## config.mk

```make
export PLATFORM = asap7
export DESIGN_NAME = la_debounce_flat
export DESIGN_NICKNAME = d
export VERILOG_FILES = /design/src/rtl/la_debounce_if.sv /design/src/rtl/la_debounce.sv /design/src/flat_wrapper.sv
export SDC_FILE = /design/constraint.sdc
export NUM_CORES = 1
export LEC_CHECK = 0
export ABC_AREA = 1
export BUFFER_PORTS_ARGS = -buffer_cell BUFx2_ASAP7_75t_R
export CORE_ASPECT_RATIO = 0.5
export CORE_MARGIN = 1
export CORE_UTILIZATION = 25
export CORNER = BC
export DETAILED_ROUTE_END_ITERATION = 12
export SYNTH_ARGS = -nofsm -noshare
export SYNTH_HDL_FRONTEND = slang
export SYNTH_SLANG_ARGS = --single-unit
export TNS_END_PERCENT = 5
```

## constraint.sdc

```tcl
# times in ps, capacitances in fF
create_clock -name clk -period 190 [get_ports clk]
set_input_delay 9.5 -clock clk [delete_from_list [all_inputs] [get_ports clk]]
set_output_delay 9.5 -clock clk [all_outputs]
set_load 3 [all_outputs]
```

## src/rtl/la_debounce_if.sv

```systemverilog
// Level-qualifier bus: raw synchronized level and threshold in, debounced level and event strobes out.
interface la_debounce_if #(
  parameter int CW = 8
);
  logic          in;
  logic [CW-1:0] thresh;
  logic          out;
  logic          rise;
  logic          fall;
  logic          busy;
  logic          dbg_state;

  // No valid/ready handshake: in and thresh are sampled every clock; out/rise/fall/busy
  // are registered and valid every cycle outside reset. dbg_state is 1 while qualifying.
  modport master (output in, thresh, input out, rise, fall, busy, dbg_state);
  modport slave  (input in, thresh, output out, rise, fall, busy, dbg_state);
endinterface

```

## src/rtl/la_debounce.sv

```systemverilog
// Debouncer: accepts a new level on `in` only after it has differed from `out`
// for thresh+1 consecutive samples, emitting one-cycle rise/fall strobes.
module la_debounce #(
  parameter          PROP     = "DEFAULT",
  parameter int      CW       = 8,
  parameter bit      RESETVAL = 1'b0
) (
  input  logic        clk,
  input  logic        rst,
  la_debounce_if.slave bus
);

  typedef enum logic {STABLE = 1'b0, QUALIFY = 1'b1} state_t;

  state_t        state;
  logic [CW-1:0] cnt;

  // Technology-specific variants select on PROP; the generic flop implementation is below.
  if (PROP == "DEFAULT") begin : g_generic
  end

  assign bus.dbg_state = state;

  always_ff @(posedge clk or posedge rst) begin
    if (rst) begin
      state    <= STABLE;
      cnt      <= '0;
      bus.out  <= RESETVAL;
      bus.rise <= 1'b0;
      bus.fall <= 1'b0;
      bus.busy <= 1'b0;
    end else begin
      bus.rise <= 1'b0;
      bus.fall <= 1'b0;
      case (state)
        STABLE: begin
          if (bus.in != bus.out) begin
            if (bus.thresh == '0) begin
              bus.out  <= bus.in;
              bus.rise <= bus.in;
              bus.fall <= ~bus.in;
              cnt      <= '0;
            end else begin
              cnt      <= {{(CW-1){1'b0}}, 1'b1};
              bus.busy <= 1'b1;
              state    <= QUALIFY;
            end
          end else begin
            cnt <= '0;
          end
        end
        QUALIFY: begin
          if (bus.in == bus.out) begin
            cnt      <= '0;
            bus.busy <= 1'b0;
            state    <= STABLE;
          end else if (cnt >= bus.thresh) begin
            // >= so a threshold lowered below cnt still terminates on this sample
            bus.out  <= bus.in;
            bus.rise <= bus.in;
            bus.fall <= ~bus.in;
            cnt      <= '0;
            bus.busy <= 1'b0;
            state    <= STABLE;
          end else begin
            cnt <= cnt + 1'b1;
          end
        end
        default: begin
          cnt      <= '0;
          bus.busy <= 1'b0;
          state    <= STABLE;
        end
      endcase
    end
  end

endmodule

```

## src/flat_wrapper.sv

```systemverilog
// flat-port wrapper written by rule: the top's interface ports become plain ports
module la_debounce_flat 
#(
  parameter          PROP     = "       ",
  parameter int      CW       = 8,
  parameter bit      RESETVAL = 1'b0
)
  (clk, rst, bus_in, bus_thresh, bus_out, bus_rise, bus_fall, bus_busy, bus_dbg_state);
  la_debounce_if #(.CW(CW)) bus_i ();
  input  logic clk;
  input  logic rst;
  input wire logic [$bits(bus_i.in)-1:0] bus_in;
  input wire logic [$bits(bus_i.thresh)-1:0] bus_thresh;
  output wire logic [$bits(bus_i.out)-1:0] bus_out;
  output wire logic [$bits(bus_i.rise)-1:0] bus_rise;
  output wire logic [$bits(bus_i.fall)-1:0] bus_fall;
  output wire logic [$bits(bus_i.busy)-1:0] bus_busy;
  output wire logic [$bits(bus_i.dbg_state)-1:0] bus_dbg_state;
  assign bus_i.in = bus_in;
  assign bus_i.thresh = bus_thresh;
  assign bus_out = bus_i.out;
  assign bus_rise = bus_i.rise;
  assign bus_fall = bus_i.fall;
  assign bus_busy = bus_i.busy;
  assign bus_dbg_state = bus_i.dbg_state;
  la_debounce #(.PROP(PROP), .CW(CW), .RESETVAL(RESETVAL)) u_core (.clk(clk), .rst(rst), .bus(bus_i));
endmodule
```

## asap7_excerpts/config.mk

```make
# Some lines of asap7/config.mk
# The design's config.mk overrides what is set with ?=.
export DONT_USE_CELLS          = *x1p*_ASAP7* *xp*_ASAP7*
export DONT_USE_CELLS          += SDF* ICG*
export PLACE_DENSITY ?= 0.60
export MIN_ROUTING_LAYER       ?= M2
export MIN_CLK_ROUTING_LAYER   ?= M4
export MAX_ROUTING_LAYER       ?= M7
```

## asap7_excerpts/tech.lef

```lef
# Some lines of asap7/lef/asap7_tech_1x_201209.lef
LAYER M1
  TYPE ROUTING ;
  DIRECTION VERTICAL ;
  PITCH 0.036 ;
  WIDTH 0.018 ;
END M1
LAYER M2
  TYPE ROUTING ;
  DIRECTION HORIZONTAL ;
  WIDTH 0.018 ;
  PITCH 0.045 0.036 ;
END M2
LAYER M3
  TYPE ROUTING ;
  DIRECTION VERTICAL ;
  PITCH 0.036 ;
  WIDTH 0.018 ;
END M3
LAYER M4
  TYPE ROUTING ;
  DIRECTION HORIZONTAL ;
  PITCH 0.048 ;
  WIDTH 0.024 ;
END M4
LAYER M5
  TYPE ROUTING ;
  DIRECTION VERTICAL ;
  PITCH 0.048 ;
  WIDTH 0.024 ;
END M5
LAYER M6
  TYPE ROUTING ;
  DIRECTION HORIZONTAL ;
  PITCH 0.064 ;
  WIDTH 0.032 ;
END M6
LAYER M7
  TYPE ROUTING ;
  DIRECTION VERTICAL ;
  PITCH 0.064 ;
  WIDTH 0.032 ;
  TYPE ROUTING ;
  DIRECTION VERTICAL ;
END M7
# Some lines of asap7/lef/asap7sc7p5t_28_R_1x_220121a.lef
SITE asap7sc7p5t
  CLASS CORE ;
  SIZE 0.054 BY 0.270 ;
END asap7sc7p5t
```

## asap7_excerpts/setRC.tcl

```tcl
# Some lines of asap7/setRC.tcl
# kohm/um and fF/um, for estimates until the routed wires are extracted.
set_layer_rc -layer M2 -resistance 4.62311E-02 -capacitance 1.84542E-01
set_layer_rc -layer M3 -resistance 3.63251E-02 -capacitance 1.53955E-01
set_layer_rc -layer M4 -resistance 2.03083E-02 -capacitance 1.89434E-01
set_layer_rc -layer M5 -resistance 1.93005E-02 -capacitance 1.71593E-01
set_layer_rc -layer M6 -resistance 1.18619E-02 -capacitance 1.76146E-01
set_layer_rc -layer M7 -resistance 1.25311E-02 -capacitance 1.47030E-01
set_wire_rc -signal -resistance 3.23151E-02 -capacitance 1.73323E-01
set_wire_rc -clock -resistance 5.13971E-02 -capacitance 1.44549E-01
```

## asap7_excerpts/cells.lib

```liberty
/* Excerpt of the cell library that the flow read, with its values unchanged. It holds, for a
   selection of cell families, the type with the most total area after synthesis. Some cells of the
   worst setup path after layout are included. Delay tables are given for some arcs of that path,
   cut to the rows and columns near its slews and loads. Of an arc's conditions, only those that set
   its delay on the path are kept. The other tables are samples, cut to their first index points.
   All files have the units and conditions of the first. Everything else is left out. */
/* asap7/lib/NLDM/asap7sc7p5t_AO_RVT_FF_nldm_211120.lib.gz */
library (asap7sc7p5t_AO_RVT_FF_nldm_211120) {
  delay_model : table_lookup;
  capacitive_load_unit (1,ff);
  leakage_power_unit : "1pW";
  time_unit : "1ps";
  voltage_unit : "1V";
  input_threshold_pct_fall : 50;
  input_threshold_pct_rise : 50;
  nom_temperature : 0;
  nom_voltage : 0.77;
  output_threshold_pct_fall : 50;
  output_threshold_pct_rise : 50;
  slew_lower_threshold_pct_fall : 10;
  slew_lower_threshold_pct_rise : 10;
  slew_upper_threshold_pct_fall : 90;
  slew_upper_threshold_pct_rise : 90;
  operating_conditions (PVT_0P77V_0C) {
    process : 1;
    temperature : 0;
    voltage : 0.77;
  }
  lu_table_template (delay_template_7x7_x1) {
    variable_1 : input_net_transition;
    variable_2 : total_output_net_capacitance;
  }
  cell (AOI21x1_ASAP7_75t_R) {
    area : 0.11664;
    pin (Y) {
      direction : output;
      function : "(!A1 * !B) + (!A2 * !B)";
      timing () {
        related_pin : "A1";
        timing_sense : negative_unate;
        timing_type : combinational;
        cell_rise (delay_template_7x7_x1) {
          index_1 ("5, 10, 20");
          index_2 ("1.44, 2.88, 5.76, 11.52");
          values ( \
            "8.97875, 12.7661, 20.1556, 34.7842", \
            "10.0689, 13.8955, 21.3279, 36.0135", \
            "11.8893, 16.1288, 23.6446, 38.3999" \
          );
        }
      }
      timing () {
        related_pin : "A2";
        timing_sense : negative_unate;
        timing_type : combinational;
        cell_rise (delay_template_7x7_x1) {
          index_1 ("20, 40, 80");
          index_2 ("0.72, 1.44");
          values ( \
            "10.5845, 12.7651", \
            "13.1869, 15.8286", \
            "17.0023, 20.3459" \
          );
        }
      }
    }
    pin (A1) {
      direction : input;
      capacitance : 1.23979;
    }
    pin (A2) {
      direction : input;
      capacitance : 1.08977;
    }
    pin (B) {
      direction : input;
      capacitance : 1.24162;
    }
  }
}
/* asap7/lib/NLDM/asap7sc7p5t_OA_RVT_FF_nldm_211120.lib.gz */
library (asap7sc7p5t_OA_RVT_FF_nldm_211120) {
  cell (OAI21x1_ASAP7_75t_R) {
    area : 0.11664;
    leakage_power () {
      value : 91.5746;
    }
    pin (Y) {
      direction : output;
      function : "(!A1 * !A2) + (!B)";
    }
    pin (A1) {
      direction : input;
      capacitance : 1.23921;
    }
    pin (A2) {
      direction : input;
      capacitance : 1.07892;
    }
    pin (B) {
      direction : input;
      capacitance : 1.37889;
    }
  }
}
/* asap7/lib/NLDM/asap7sc7p5t_SIMPLE_RVT_FF_nldm_211120.lib.gz */
library (asap7sc7p5t_SIMPLE_RVT_FF_nldm_250407) {
  lu_table_template (delay_template_7x7) {
    variable_1 : input_net_transition;
    variable_2 : total_output_net_capacitance;
  }
  cell (NAND3x1_ASAP7_75t_R) {
    area : 0.16038;
    pin (Y) {
      direction : output;
      function : "(!A) + (!B) + (!C)";
      timing () {
        related_pin : "A";
        timing_sense : negative_unate;
        timing_type : combinational;
        cell_rise (delay_template_7x7) {
          index_1 ("5, 10, 20");
          index_2 ("0.72, 1.44, 2.88");
          values ( \
            "7.12961, 9.28674, 13.3664", \
            "8.72899, 10.8343, 14.9172", \
            "11.1919, 13.8669, 18.2093" \
          );
        }
      }
    }
    pin (A) {
      direction : input;
      capacitance : 1.42068;
    }
    pin (B) {
      direction : input;
      capacitance : 1.38196;
    }
    pin (C) {
      direction : input;
      capacitance : 1.33341;
    }
  }
  cell (NAND3x2_ASAP7_75t_R) {
    area : 0.2916;
    pin (Y) {
      direction : output;
      function : "(!A) + (!B) + (!C)";
      timing () {
        related_pin : "A";
        timing_sense : negative_unate;
        timing_type : combinational;
        cell_fall (delay_template_7x7) {
          index_1 ("20, 40, 80");
          index_2 ("5.76, 11.52, 23.04, 46.08");
          values ( \
            "14.1111, 20.2056, 31.7062, 54.57", \
            "17.4799, 25.2417, 37.5974, 60.513", \
            "21.2163, 31.5586, 47.4278, 72.4032" \
          );
        }
      }
    }
    pin (A) {
      direction : input;
      capacitance : 2.8911;
    }
    pin (B) {
      direction : input;
      capacitance : 2.82094;
    }
    pin (C) {
      direction : input;
      capacitance : 2.6173;
    }
  }
  cell (NOR2x1_ASAP7_75t_R) {
    area : 0.08748;
    cell_leakage_power : 45.8729;
    leakage_power () {
      value : 45.8729;
    }
    pin (Y) {
      direction : output;
      function : "(!A * !B)";
      timing () {
        related_pin : "B";
        timing_sense : negative_unate;
        timing_type : combinational;
        cell_fall (delay_template_7x7) {
          index_1 ("10, 20, 40");
          index_2 ("1.44, 2.88");
          values ( \
            "9.07232, 12.5792", \
            "11.4265, 15.6103", \
            "14.5169, 20.0074" \
          );
        }
      }
    }
    pin (A) {
      direction : input;
      capacitance : 1.08944;
    }
    pin (B) {
      direction : input;
      capacitance : 1.10419;
    }
  }
  cell (XOR2x1_ASAP7_75t_R) {
    area : 0.17496;
    pin (Y) {
      direction : output;
      function : "(A * !B) + (!A * B)";
      timing () {
        related_pin : "A";
        timing_sense : positive_unate;
        timing_type : combinational;
        when : "!B";
        cell_fall (delay_template_7x7) {
          index_1 ("10, 20, 40");
          index_2 ("0.72, 1.44, 2.88");
          values ( \
            "17.2522, 18.6806, 21.0694", \
            "19.4802, 20.9008, 23.2876", \
            "22.9489, 24.433, 26.9139" \
          );
        }
      }
    }
    pin (A) {
      direction : input;
      capacitance : 1.70045;
    }
    pin (B) {
      direction : input;
      capacitance : 1.69692;
    }
  }
}
/* asap7/lib/NLDM/asap7sc7p5t_SEQ_RVT_FF_nldm_220123.lib */
library (asap7sc7p5t_SEQ_RVT_FF_nldm_220123) {
  lu_table_template (delay_template_7x7) {
    variable_1 : input_net_transition;
    variable_2 : total_output_net_capacitance;
  }
  power_lut_template (passive_power_template_7x1) {
    variable_1 : input_transition_time;
  }
  cell (DFFASRHQNx1_ASAP7_75t_R) {
    area : 0.37908;
    leakage_power () {
      value : 190.671;
    }
    pin (QN) {
      direction : output;
      function : "IQN";
      timing () {
        related_pin : "CLK";
        timing_sense : non_unate;
        timing_type : rising_edge;
        cell_fall (delay_template_7x7) {
          index_1 ("10, 20");
          index_2 ("1.44, 2.88, 5.76");
          values ( \
            "41.9779, 48.2945, 57.9249", \
            "44.7739, 51.0991, 60.73" \
          );
        }
      }
    }
    pin (CLK) {
      direction : input;
      capacitance : 0.503152;
      internal_power () {
        when : "(!D * !RESETN * !SETN * !QN)";
        rise_power (passive_power_template_7x1) {
          index_1 ("5, 10, 20");
          values ( \
            "0.3345, 0.32966, 0.324972" \
          );
        }
      }
    }
    pin (D) {
      direction : input;
      capacitance : 0.623429;
    }
    pin (RESETN) {
      direction : input;
      capacitance : 0.802909;
    }
    pin (SETN) {
      direction : input;
      capacitance : 1.16446;
    }
    ff (IQN,IQNN) {
      clear : "!SETN";
      clocked_on : "CLK";
      next_state : "!D";
      preset : "!RESETN";
    }
  }
}
```

# Word level (Yosys, flattened, before mapping)
# Cells that the tools add are included.
op_classes:
  n_addsub: 1
  order_cmp: 1
  n_eq_ne: 8
  muxes: 30
  n_bitwise: 2
  n_reduce_logical: 3
op_table:
  columns: ["op", "n"]
  rows:
  - ["$mux 1", 22]
  - ["$mux 8", 2]
  - ["$pmux 8 s2", 1]
  - ["$pmux 1 s2", 5]
  - ["$add 8x1->8 const B", 1]
  - ["$ge 8x8->1", 1]
  - ["$logic_not 8->1", 1]
  - ["$ne 2x2->1 const B", 3]
  - ["$ne 2x1->1 const B", 2]
  - ["$reduce_and 4->1", 1]
  - ["$ne 3x3->1 const B", 1]
  - ["$reduce_and 3->1", 1]
  - ["$not 1->1", 2]
  - ["$eq 1x1->1", 1]
  - ["$ne 1x1->1", 1]
totals:
  reg_bits: 13
  in_bits: 11
  out_inout_bits: 5
  wordCells: 51

# Longest topological paths before layout
logic_depth:
  depth_word: 4
  ltp_mapped: 8
  depth_no_buf: 8

# Least setup slack after synthesis
# Ideal clock, no wire load.
synth_timing:
  path_kind: "flip-flop to flip-flop"
  startpoint: "reg u_core.cnt[7]"
  endpoint: "reg u_core.cnt[0]"
  setup_ps: 15.3
  arrival_time_ps: 158.6
  t_required_ps: 174.7
  setup_slack_ps: 16.1
  path_stages_with_launch: 7
  path_buffers: 0
  synth_period_minus_slack_ps: 173.9
  cell_sequence: "DFFASRHQNx1 > XOR2x2 > NAND2x1 > NOR2x1 > AOI21x1 > NAND3x2 > AOI21x1"
synth_between:
  elab_chain_cells: 4
synth_rtl:
  columns: ["element", "line_no", "rtl"]
  rows:
  - ["start, declared", "la_debounce.sv:16", "logic [CW-1:0] cnt;"]
  - ["start signal, assigned", "la_debounce.sv:44", "cnt <= {{(CW-1){1'b0}}, 1'b1};"]
  - ["start signal, assigned", "la_debounce.sv:66", "cnt <= cnt + 1'b1;"]
  - ["$ge 8x8->1", "la_debounce.sv:57", "end else if (cnt >= bus.thresh) begin"]
  - ["$mux 8", "la_debounce.sv:57", null]
  - ["$mux 8", "la_debounce.sv:53", "if (bus.in == bus.out) begin"]
  - ["$pmux 8 s2", "la_debounce.sv:35", "case (state)"]
# No other way between the ends.
# A chain may end at the register's enable or synchronous reset.

# Worst setup path after layout
layout_timing:
  startpoint: "reg u_core.cnt[5]"
  endpoint: "reg u_core.cnt[0]"
# Same word-level chain as after synthesis.

# Cells and area after synthesis, for the excerpt's cell types
synth_cell_usage:
  columns: ["cell", "n", "area_um2"]
  rows:
  - ["DFFASRHQNx1", 13, 4.928]
  - ["OAI21x1", 12, 1.400]
  - ["NOR2x1", 15, 1.312]
  - ["AOI21x1", 5, 0.583]
  - ["NAND3x2", 1, 0.292]
  - ["XOR2x1", 1, 0.175]
  - ["NAND3x1", 1, 0.160]
  - ["other types (16)", 53, 4.724]
  - ["all cells", 101, 13.574]

# Worst setup path after layout, arc by arc
# Extracted parasitics: loads include the wires, and delays are computed at the effective capacitance, not at the whole load.
layout_path_start:
  path_kind: "flip-flop to flip-flop"
  launch_clock_arrival_ps: 30.3
layout_path_arcs:
  columns: ["cell", "arc", "edges", "input_wire_delay_ps", "input_transition_ps", "load_cap_fF", "cell_delay_ps", "t_out_ps"]
  rows:
  - ["DFFASRHQNx1", "CLK to QN", "rise to fall", 0.0, 17.2, 4.83, 56.6, 86.9]
  - ["XOR2x1", "A to Y", "fall to fall", 0.5, 38.5, 1.46, 24.2, 111.5]
  - ["NAND3x1", "A to Y", "fall to rise", 0.1, 15.8, 1.23, 11.8, 123.4]
  - ["NOR2x1", "B to Y", "rise to fall", 0.1, 17.6, 1.98, 12.3, 135.9]
  - ["AOI21x1", "A1 to Y", "fall to rise", 0.1, 16.5, 5.21, 21.2, 157.2]
  - ["NAND3x2", "A to Y", "rise to fall", 0.4, 36.3, 12.30, 24.6, 182.1]
  - ["AOI21x1", "A2 to Y", "fall to rise", 1.1, 38.9, 0.74, 13.1, 196.3]
layout_path_end:
  arrival_time_ps: 196.4
  t_required_ps: 207.7
  setup_slack_ps: 11.3

==> impl_metrics.toml <==
[run_status]
status = "finished clean"

[floorplan]
dieArea_sq_um = 89.55
io_pins = 16
initial_utilization = 0.2552
die_w_microns = 12.42
rows = 19
die-height_microns = 7.210
core_area_sq_um = 53.19

[clock_tree]
clk_pin_slew_ps = 18
cts_resized = 0
cts.sinks = 13
cts_buffers = 3
htreeDepth = 1
clk_latency_ps = 31
cts_root_buf = "BUFx2"
cts_tree = "done"
clockBufferDepth = 2

[power]
ir_drop_mv = 4.766
p_per_area_nw_per_um2 = 22450
leakagePower_nw = 8.353

[layout]
num_antenna_cells = 0
postLayoutCoreUtil = 0.3161
multiInputGateArea_sq_um = 7.465
fin_nets = 147
register_area_sq_um = 4.928
layout-drive-gt1-share = 0.2963
nFillCells = 268
syn_to_final_growth_pct = 23.84

[critical_path]
crit_type = "reg2reg"
cpMostUsedCell = "AOI21x1"
crit_chain = "XOR2x1, NAND3x1, NOR2x1, AOI21x1, NAND3x2, AOI21x1"
cp-start-kind = "flop"
worst-path-max-fanout = 9
r2r_slack_ps = 11
endpoint_kind = "flop"
cp_slowest_stage_delay_ps = 57
cp_slowest_cell = "DFFASRHQNx1"
r2r_cells = 6
rr_endpoint = "u_core.cnt[0]"
arrival_ps = 196
rr_startpoint = "u_core.cnt[5]"
worstPathRequired_ps = 208

[route]
vias_per_cell = 5.168
wl_per_cell_microns = 1.237
drt_iter0_markers = 20
routed_wl_microns = 214
first_pass_iters = 2
drc = 0
vias = 894
drtAntennaViolNets = 0

[synth]
yosys-top-cells-area = "DFFASRHQNx1 36%, OAI21x1 10%, NOR2x1 9.7%"
synth_flop_cell = "DFFASRHQNx1"
synthCells = 101
synth_most_common_cell = "INVx1"
synth_compound_area_frac = 0.1783
synth_top_area_frac = 0.3631
synth_xor_area_frac = 0.09560
synthArstFlopShare = 1.000
synth_fa_ha_area_frac = 0
yosys.area.top_type = "DFFASRHQNx1"
syn_avg_cell_area_sq_um = 0.1344
syn-cell-area_sq_um = 13.57
yosysSeqAreaShare = 0.3631
synth_comb_area_leader = "simple AND/OR/NAND/NOR gates"
synth_cell_types = 23
ys_top_cells_by_count = "16 x INVx1, 15 x NOR2x1, 13 x DFFASRHQNx1"
ys_ff_latch = 13
yosysWarnings = 1
synthSimpleGateAreaFrac = 0.2760

[sta]
fin_crit_sh = 0.9406
fmax_mhz = 5596
finalSetupViolations = 0
setup_slack_ps = 11.29
hold_viol = 0
final_max_slew_viol_count = 0
fin_crit_ps = 178.7
grt_setup_unrepaired = "false"
relSlewSlack = 0.7424
worst_pin_slew_ps = 82.42
fin_setup_tns_ps = 0
fin_skew_ps = 1.961

[global_route]
grt.total_usage = 0.03339
grt_max_degree = 14
grt_pass1_wl_microns = 378
grt_remaining_overflow = 0
grt_pass1_vias = 912

[worst_hold_path]
hp-start = "bus_in"
hold_class = "in2reg"
whs_path_depth = 4
holdPathEnd = "u_core.bus.fall"

[placed_design]
hpwl_microns = 181.9
portBuffers = 15
gp_congestion = 0.5191
pre_cts_slack_ps = 12.73

[run]
maxCapViolations = 0
routing by layer:
layer / global-route usage / vias to the layer above / part of all wire / routed length [microns]
M7: 0 / - / 0 / 0
M6: 0 / 0 / 0 / 0
M5: 0.02516 / 0 / 0.084 / 18
M4: 0.005432 / 18 / 0.019 / 4
M3: 0.06419 / 26 / 0.49 / 104
M2: 0.07032 / 482 / 0.40 / 86
M1: - / 368 / - / -
cells by family after synthesis:
group,Yosys count
flip-flops,13
AND/OR/NAND/NOR,38
AO/OA/AOI/OAI,20
other,1
XOR/XNOR,8
buffers and inverters,21
per-stage QoR:
step	std cells	hold WS (ps)	total power, W	area (sq um)
after global placement	168	29.03	0.0003176	16.45
after global routing	173	5.345	0.0003943	16.81
after floorplan	113	12.05	0.0002808	14.10
after detailed placement	168	29.46	0.0003186	16.45
final	173	5.855	0.0003773	16.81
after CTS	173	5.010	0.0003813	16.81
registers in the layout, summed over array words and instances (netlist names):
name and count:
u_core.bus.dbg_state 1, u_core.bus.rise 1, u_core.cnt 8, u_core.bus.busy 1
u_core.bus.out 1, u_core.bus.fall 1
where the power goes:
group / switching [W] / total [W] / internal, W
clock network: 0.0000340 / 0.0000620 / 0.0000280
logic: 0.000106 / 0.000180 / 0.0000737
registers: 0.0000306 / 0.000136 / 0.000105
how the worst max path moves through the flow:
stage             startpoint       endpoint  slack (ps)
5_1_grt        u_core.cnt[5]  u_core.cnt[0]           4
3_3_place_gp   u_core.cnt[5]  u_core.cnt[0]          15
6_report       u_core.cnt[5]  u_core.cnt[0]          11
4_1_cts        u_core.cnt[5]  u_core.cnt[0]          10
2_1_floorplan  u_core.cnt[7]  u_core.cnt[0]          16
3_5_place_dp   u_core.cnt[5]  u_core.cnt[0]          13
final cells by class:
cell class / instances / share of cell area
Inverter: 17 / 0.04510
Sequential cell: 13 / 0.2931
Tap cell: 38 / 0.06592
Multi-Input combinational cell: 66 / 0.4441
Clock buffer: 4 / 0.01735
Timing Repair Buffer: 22 / 0.1006
Tie cell: 13 / 0.03382
timing repair:
item / 4_1_cts / 5_1_grt
setup endpoints to repair: 0 / 0
setup buffers: 0 / 0
hold buffers: 1 / 0
hold endpoints to repair: 13 / 0
cells in the final DEF (no fill, tap or decap), drive strengths merged:
master,netlist,routed
OR5,2,2
OAI21,12,12
TIEHI,1,13
OAI22,1,1
BUF,4,26
NOR2,16,16
OR4,2,2
INV,17,17
AOI21,5,5
AOI22,2,2
NAND3,2,2
OR2,1,1
XNOR2,4,4
XOR2,4,4
NAND2,12,12
DFFASRHQN,13,13
AND2,3,3
critical path, delay by kind of cell, from the launching register on:
family	cells	cell delay (ps)
and+or+nand+nor	3	49
DFF	1	57
xor gates and xnor gates	1	24
AOI/OAI and AO/OA	2	34
(Power assumes the default switching activity.)
